`src/rtl/ctrl_pkg.sv`:
```
// Shared definitions for the multi-cycle control sequencer: FSM states,
// instruction opcodes and ALU function codes.
package ctrl_pkg;

  typedef enum logic [2:0] {
    IDLE,
    FETCH,
    DECODE,
    EXEC,
    MEM,
    WB
  } state_t;

  // Opcode field, instr[MCODEBITS-1 -: 3]
  localparam logic [2:0] OP_ADD   = 3'b000;
  localparam logic [2:0] OP_SHL   = 3'b001;
  localparam logic [2:0] OP_SHR   = 3'b010;
  localparam logic [2:0] OP_NAND  = 3'b011;
  localparam logic [2:0] OP_SUB   = 3'b100;
  localparam logic [2:0] OP_LOAD  = 3'b101;
  localparam logic [2:0] OP_STORE = 3'b110;
  localparam logic [2:0] OP_BR    = 3'b111;  // addi when instr[5]=1

  // ALU function codes driven on ALUOp
  localparam logic [2:0] ALU_ADD  = 3'b000;
  localparam logic [2:0] ALU_SHL  = 3'b001;
  localparam logic [2:0] ALU_SHR  = 3'b010;
  localparam logic [2:0] ALU_NAND = 3'b011;
  localparam logic [2:0] ALU_SUB  = 3'b100;

endpackage

```
`src/rtl/op_decode.sv`:
```
// Combinational instruction decoder: maps the registered IR onto the level
// control fields and the instruction-class flags used by the sequencer.
module op_decode #(
  parameter int OPW       = 3,
  parameter int MCODEBITS = 9
) (
  input  logic [MCODEBITS-1:0] i_ir,
  output logic [OPW-1:0]       o_aluop,
  output logic                 o_alusrc,
  output logic                 o_memtoreg,
  output logic                 o_is_load,
  output logic                 o_is_store,
  output logic                 o_is_branch,
  output logic [1:0]           o_how_high
);
  import ctrl_pkg::*;

  logic [2:0] w_op;
  logic       w_unused;

  assign w_op     = i_ir[MCODEBITS-1 -: 3];
  // Register-select bits are consumed by the datapath, not by control.
  assign w_unused = ^i_ir[2:0];

  // Opcode to control fields; loads, stores and addi compute on the adder.
  always_comb begin
    // NOTE: every output gets a default before the case so no path leaves
    // one unassigned, which would otherwise infer a latch.
    o_aluop     = OPW'(ALU_ADD);
    o_alusrc    = 1'b0;
    o_memtoreg  = 1'b0;
    o_is_load   = 1'b0;
    o_is_store  = 1'b0;
    o_is_branch = 1'b0;
    o_how_high  = 2'b00;
    case (w_op)
      OP_ADD:   o_aluop = OPW'(ALU_ADD);
      OP_SHL:   o_aluop = OPW'(ALU_SHL);
      OP_SHR:   o_aluop = OPW'(ALU_SHR);
      OP_NAND:  o_aluop = OPW'(ALU_NAND);
      OP_SUB:   o_aluop = OPW'(ALU_SUB);
      OP_LOAD: begin
        o_memtoreg = 1'b1;
        o_is_load  = 1'b1;
      end
      OP_STORE: o_is_store = 1'b1;
      OP_BR: begin
        if (i_ir[5]) begin
          o_alusrc = 1'b1;
        end else begin
          o_is_branch = 1'b1;
          o_how_high  = i_ir[4:3];
        end
      end
      default: ;
    endcase
  end

endmodule

```
`src/rtl/multicycle_control.sv`:
```
// Multi-cycle control sequencer. Walks each instruction through
// FETCH/DECODE/EXEC/MEM/WB, pulses datapath strobes in their owning phase,
// stretches MEM by MEM_WAIT cycles and counts retired instructions.
module multicycle_control #(
  parameter int OPW       = 3,
  parameter int MCODEBITS = 9,
  parameter int MEM_WAIT  = 1,
  parameter int CNTW      = 16
) (
  input  logic                 Clk,
  input  logic                 Reset,
  input  logic                 Start,
  input  logic                 Halt,
  input  logic [MCODEBITS-1:0] instr,
  input  logic                 zero,
  output logic                 IRWrite,
  output logic                 PCWrite,
  output logic                 Branch,
  output logic [1:0]           how_high,
  output logic [OPW-1:0]       ALUOp,
  output logic                 ALUSrc,
  output logic                 MemWrite,
  output logic                 MemtoReg,
  output logic                 RegWrite,
  output logic                 Busy,
  output logic                 Done,
  output logic [CNTW-1:0]      retired
);
  import ctrl_pkg::*;

  localparam int             WCW       = (MEM_WAIT < 1) ? 1 : $clog2(MEM_WAIT + 1);
  localparam logic [WCW-1:0] WAIT_LAST = WCW'(MEM_WAIT);

  state_t                 r_state;
  state_t                 w_next;
  logic [MCODEBITS-1:0]   r_ir;
  logic [WCW-1:0]         r_wcnt;
  logic [CNTW-1:0]        r_retired;
  logic                   w_is_load;
  logic                   w_is_store;
  logic                   w_is_branch;
  logic                   w_wait_done;

  // Level fields come straight from the IR, which only changes at the end of
  // FETCH, so they are valid from DECODE until the next DECODE.
  op_decode #(
    .OPW       (OPW),
    .MCODEBITS (MCODEBITS)
  ) u_op_decode (
    .i_ir        (r_ir),
    .o_aluop     (ALUOp),
    .o_alusrc    (ALUSrc),
    .o_memtoreg  (MemtoReg),
    .o_is_load   (w_is_load),
    .o_is_store  (w_is_store),
    .o_is_branch (w_is_branch),
    .o_how_high  (how_high)
  );

  assign w_wait_done = (r_wcnt == WAIT_LAST);
  assign Busy        = (r_state != IDLE);
  assign retired     = r_retired;

  // State register; a reset mid-instruction aborts straight to IDLE.
  always_ff @(posedge Clk or posedge Reset) begin
    // NOTE: sequential state uses non-blocking assignments so every register
    // samples pre-edge values regardless of block ordering.
    if (Reset) r_state <= IDLE;
    else       r_state <= w_next;
  end

  // Next-state decode and single-cycle strobes, all derived from state.
  always_comb begin
    w_next   = r_state;
    IRWrite  = 1'b0;
    PCWrite  = 1'b0;
    Branch   = 1'b0;
    MemWrite = 1'b0;
    RegWrite = 1'b0;
    Done     = 1'b0;
    case (r_state)
      IDLE: begin
        if (Start) w_next = FETCH;
      end
      FETCH: begin
        // Halt takes priority over fetching; Start has no meaning here.
        if (Halt) begin
          Done   = 1'b1;
          w_next = IDLE;
        end else begin
          IRWrite = 1'b1;
          w_next  = DECODE;
        end
      end
      DECODE: w_next = EXEC;
      EXEC: begin
        if (w_is_branch) begin
          PCWrite = 1'b1;
          Branch  = zero;
          w_next  = FETCH;
        end else if (w_is_load || w_is_store) begin
          w_next = MEM;
        end else begin
          w_next = WB;
        end
      end
      MEM: begin
        MemWrite = w_is_store && (r_wcnt == '0);
        if (w_wait_done) begin
          if (w_is_store) begin
            PCWrite = 1'b1;
            w_next  = FETCH;
          end else begin
            w_next = WB;
          end
        end
      end
      WB: begin
        RegWrite = 1'b1;
        PCWrite  = 1'b1;
        w_next   = FETCH;
      end
      default: w_next = IDLE;
    endcase
  end

  // Instruction register, loaded once per instruction in FETCH.
  always_ff @(posedge Clk or posedge Reset) begin
    if (Reset)        r_ir <= '0;
    else if (IRWrite) r_ir <= instr;
  end

  // Memory wait counter: cleared on the way into MEM, counts up to MEM_WAIT.
  always_ff @(posedge Clk or posedge Reset) begin
    if (Reset)                                r_wcnt <= '0;
    else if (r_state == EXEC)                 r_wcnt <= '0;
    else if (r_state == MEM && !w_wait_done)  r_wcnt <= r_wcnt + WCW'(1);
  end

  // Retired-instruction counter; an instruction retires on its PCWrite cycle.
  always_ff @(posedge Clk or posedge Reset) begin
    if (Reset)        r_retired <= '0;
    else if (PCWrite) r_retired <= r_retired + CNTW'(1);
  end

endmodule

```
`config.mk`:
```
export PLATFORM = ihp-sg13g2
export DESIGN_NAME = multicycle_control
export DESIGN_NICKNAME = d
export VERILOG_FILES = /design/src/rtl/ctrl_pkg.sv /design/src/rtl/op_decode.sv /design/src/rtl/multicycle_control.sv
export SDC_FILE = /design/constraint.sdc
export NUM_CORES = 1
export LEC_CHECK = 0
export ABC_AREA = 1
export BUFFER_PORTS_ARGS = -buffer_cell sg13g2_buf_2
export CORE_UTILIZATION = 46
export DETAILED_ROUTE_END_ITERATION = 12
export GPL_ROUTABILITY_DRIVEN = 1
export GPL_TIMING_DRIVEN = 0
export PLACE_DENSITY_LB_ADDON = 0.2
export SLEW_MARGIN = 20
export SYNTH_ARGS = -nofsm -noshare
export SYNTH_HDL_FRONTEND = slang
export SYNTH_SLANG_ARGS = --single-unit
```
`constraint.sdc`:
```
create_clock -name Clk -period 1.15 [get_ports Clk]
set_clock_uncertainty 0.05 [all_clocks]
set_input_delay 0.115 -clock Clk [delete_from_list [all_inputs] [get_ports Clk]]
set_output_delay 0.115 -clock Clk [all_outputs]
set_load 0.02 [all_outputs]
```
==> flow_metrics.py <==
metrics = {
    "worst_setup_path": {
        "startpoint_type": "flip-flop",
        "rr_startpoint": "r_ir[6]",
        "reg2reg_depth": 9,
        "path_class": "reg2reg",
        "ff2ff_setup_slack_ns": -0.16,
        "required_ns": 1.17,
        "r2r-end": "retired[12]",
        "end_kind": "flip-flop",
        "critPathMaxFanout": 4,
        "critPathArrivalTime_ns": 1.33,
    },
    "sta": {
        "max_freq_mhz": 764,
        "worst_pin_slew_ns": 0.243,
        "slew_headroom": 0.903,
        "drv_slew": 0,
        "setup_viol": 13,
        "rsz0062_at_grt": "true",
        "fin_crit_ns": 1.31,
        "drv_fanout": 0,
        "timing_hold_violations_final": 0,
        "timing.final.crit_share": 1.14,
        "setup_slack_ns": -0.159,
    },
    "run": {
        "maxCapViolations": 0,
    },
    "placed_design": {
        "placed_cell_area_um2": 2690,
        "hpwl_mm": 3.32,
        "gp_congestion": 0.515,
        "place_ws_ns": -0.292,
        "portBuffers": 40,
    },
    "worst_hold_path": {
        "min_from": "instr[8]",
        "hold_end": "r_ir[8]",
        "hold_class": "in2reg",
        "min_path_cells": 3,
    },
    "floorplan": {
        "die_w_um": 105,
        "ios": 44,
        "tapCellCount": 0,
        "start_util": 0.475,
        "num_rows": 18,
        "core_area_um2": 4740,
        "die-area_um2": 11000,
        "die_h_um": 105,
    },
    "synth": {
        "synth_fp_nets": 147,
        "synth_area_um2": 2250,
        "synth_area_leaders": "dfrbpq_1 (57%), xnor2_1 (5.8%), nand3_1 (4.4%), inv_1 (4.4%), nand2_1 (4.2%)",
        "yosysSeqAreaShare": 0.566,
        "synth_area_per_cell_um2": 16.9,
        "synth_top_area_cell": "dfrbpq_1",
        "synth_cell_types": 22,
        "synth_top_area_frac": 0.566,
        "ys_warn_count": 1,
        "yosys-top-cells-count": "dfrbpq_1 (26), inv_1 (18), nand2_1 (13), nand3_1 (11), nor2_1 (11)",
        "yosys_most_used_dff": "dfrbpq_1",
        "yosysMostFrequentCell": "dfrbpq_1",
        "ys_ff_latch": 26,
        "synthCells": 133,
    },
    "routing": {
        "vias_per_cell": 5.38,
        "wl_mm": 4.64,
        "wl_per_cell_um": 21.8,
        "drtIter0Drc": 92,
        "drc_errors": 0,
        "ant_nets": 0,
        "num_vias": 1147,
        "dr.pass1.iters": 4,
    },
    "pwr": {
        "pwr-share-clk": 0.122,
        "power_w": 0.00299,
        "peakVddDrop_mv": 6.82,
        "switchingPower_w": 0.000811,
        "power_frac_comb": 0.304,
        "leakage_nw": 121,
        "intPower_w": 0.00217,
        "seqPwrFrac": 0.574,
        "switching_share": 0.272,
        "p_per_area_nw_per_um2": 975,
    },
    "cells_and_area": {
        "post_route_cells_drive_above_1_share": 0.385,
        "fill_cells": 259,
        "diodes": 0,
        "nets": 226,
        "utilization": 0.646,
        "postLayoutCellArea_um2": 3060,
        "area_growth_pct": 36.0,
    },
    "clock_tree": {
        "clock-sinks": 26,
        "tritoncts": "built",
        "htreeDepth": 2,
        "clk_pin_slew_worst_paths_ns": 0.05,
        "cts_buffers": 5,
        "ctsLongestPathBuffers": 2,
        "cts_root_buffer": "buf_4",
        "clk_latency_ns": 0.19,
    },
    "global_routing": {
        "antenna_found_initial": 0,
        "grt_max_degree": 9,
        "grt_pass1_wl_mm": 6.62,
        "grt_pass1_vias": 1102,
        "globalRouteTotalUtil": 0.0562,
        "overflow": 0,
    },
    "run_status": {
        "outcome": "finished, violations left",
        "violations": "setup timing",
    },
}
==> stage by stage <==
step / instances / hold WS [ns] / TNS [ns]
floorplan: 133 / 0.164 / -0.296
CTS: 197 / 0.0318 / -0.358
detailed placement: 180 / 0.228 / -1.99
finish: 213 / 0.0414 / -0.959
global placement: 173 / 0.225 / -1.07
global route: 213 / 0.0425 / -2.53
==> cell type report <==
cell class | instances | area [um^2] | area share
clock inverters | 2 | 10.9 | 0.00356
plain buffers | 2 | 16.3 | 0.00533
inverters | 20 | 127 | 0.0415
repair buffers | 72 | 648 | 0.212
multi-input cells | 85 | 889 | 0.290
clock buffers | 6 | 79.8 | 0.0261
flip-flops and latches | 26 | 1290 | 0.421
==> kinds of logic (layout without fill, tap and decap cells) <==
group | count (synthesis) | count (layout) | share of synthesized area
AO/OA/AOI/OAI | 13 | 13 | 0.0532
flip-flops | 26 | 26 | 0.566
XOR/XNOR | 10 | 10 | 0.0645
multiplexers | 3 | 3 | 0.0242
AND/OR/NAND/NOR | 59 | 59 | 0.232
buffers and inverters | 22 | 102 | 0.0597
==> how the worst max path moves through the flow <==
| stage | from | to | slack [ns] | depth (start not counted) |
|---|---|---|---|---|
| 2_1_floorplan | r_ir[6] | retired[15] | -0.09 | 10 |
| 3_3_place_gp | r_ir[6] | retired[15] | -0.23 | 10 |
| 4_1_cts | r_ir[6] | retired[13] | -0.09 | 9 |
| 6_report | r_ir[6] | retired[12] | -0.16 | 9 |
| 3_5_place_dp | r_state[0] | retired[15] | -0.29 | 9 |
| 5_1_grt | r_ir[6] | retired[14] | -0.26 | 9 |
==> layout by cell type, fill, tap and decap left out <==
cell type,netlist,routed
buf_8,0,3
inv_1,18,18
buf_2,0,43
dfrbpq_2,0,9
nand3b_1,1,1
a21oi_1,5,5
nor2_1,11,6
nand4_1,2,2
inv_4,2,3
nand2_1,13,9
o21ai_1,7,7
and4_1,1,1
a22oi_1,1,1
nand2b_1,1,1
nor2b_1,7,7
nor3_2,1,3
nor2_2,3,8
xor2_1,1,1
inv_2,0,1
buf_4,0,5
nand3_1,11,11
buf_1,2,29
nor3_1,5,3
mux2_1,3,3
nand2_2,3,7
dfrbpq_1,26,17
xnor2_1,9,9
==> metal layers <==
metal / routed length (um) / up-vias / GRT usage
Metal2: 2780 / 513 / 0.151
Metal1: - / 609 / -
Metal3: 1730 / 25 / 0.0822
Metal4: 130 / 0 / 0
Metal5: 0 / - / 0
==> timing repair <==
action                     in CTS  in global routing
setup buffers                  10                 16
hold buffers                    0                  0
pin swaps                       7                  2
setup endpoints to repair      15                 22
gates resized for setup         9                 14
==> state kept, by name (all words and copies together), names as in the netlist <==
register	count
r_state	3
r_wcnt	1
r_ir	6
retired	16
==> power groups by stage <==
| stage | Clock [W] | Sequential (W) | Combinational, W |
|---|---|---|---|
| CTS | 0.000373 | 0.00170 | 0.000785 |
| global placement | 0 | 0.00171 | 0.000704 |
| detailed placement | 0 | 0.00172 | 0.000740 |
| finish | 0.000365 | 0.00171 | 0.000906 |
| floorplan | 0 | 0.00173 | 0.000446 |
| global route | 0.000404 | 0.00174 | 0.000982 |
==> worst max-delay path: stages, from the launching register on <==
cell,delay [ns]
dfrbpq_2,0.21
nand3_1,0.13
nor2_2,0.12
nand2_2,0.07
nand2_2,0.05
nand4_1,0.13
nor3_2,0.12
buf_2,0.13
buf_1,0.08
xor2_1,0.09
No activity file was read; power rests on OpenSTA's default activity.
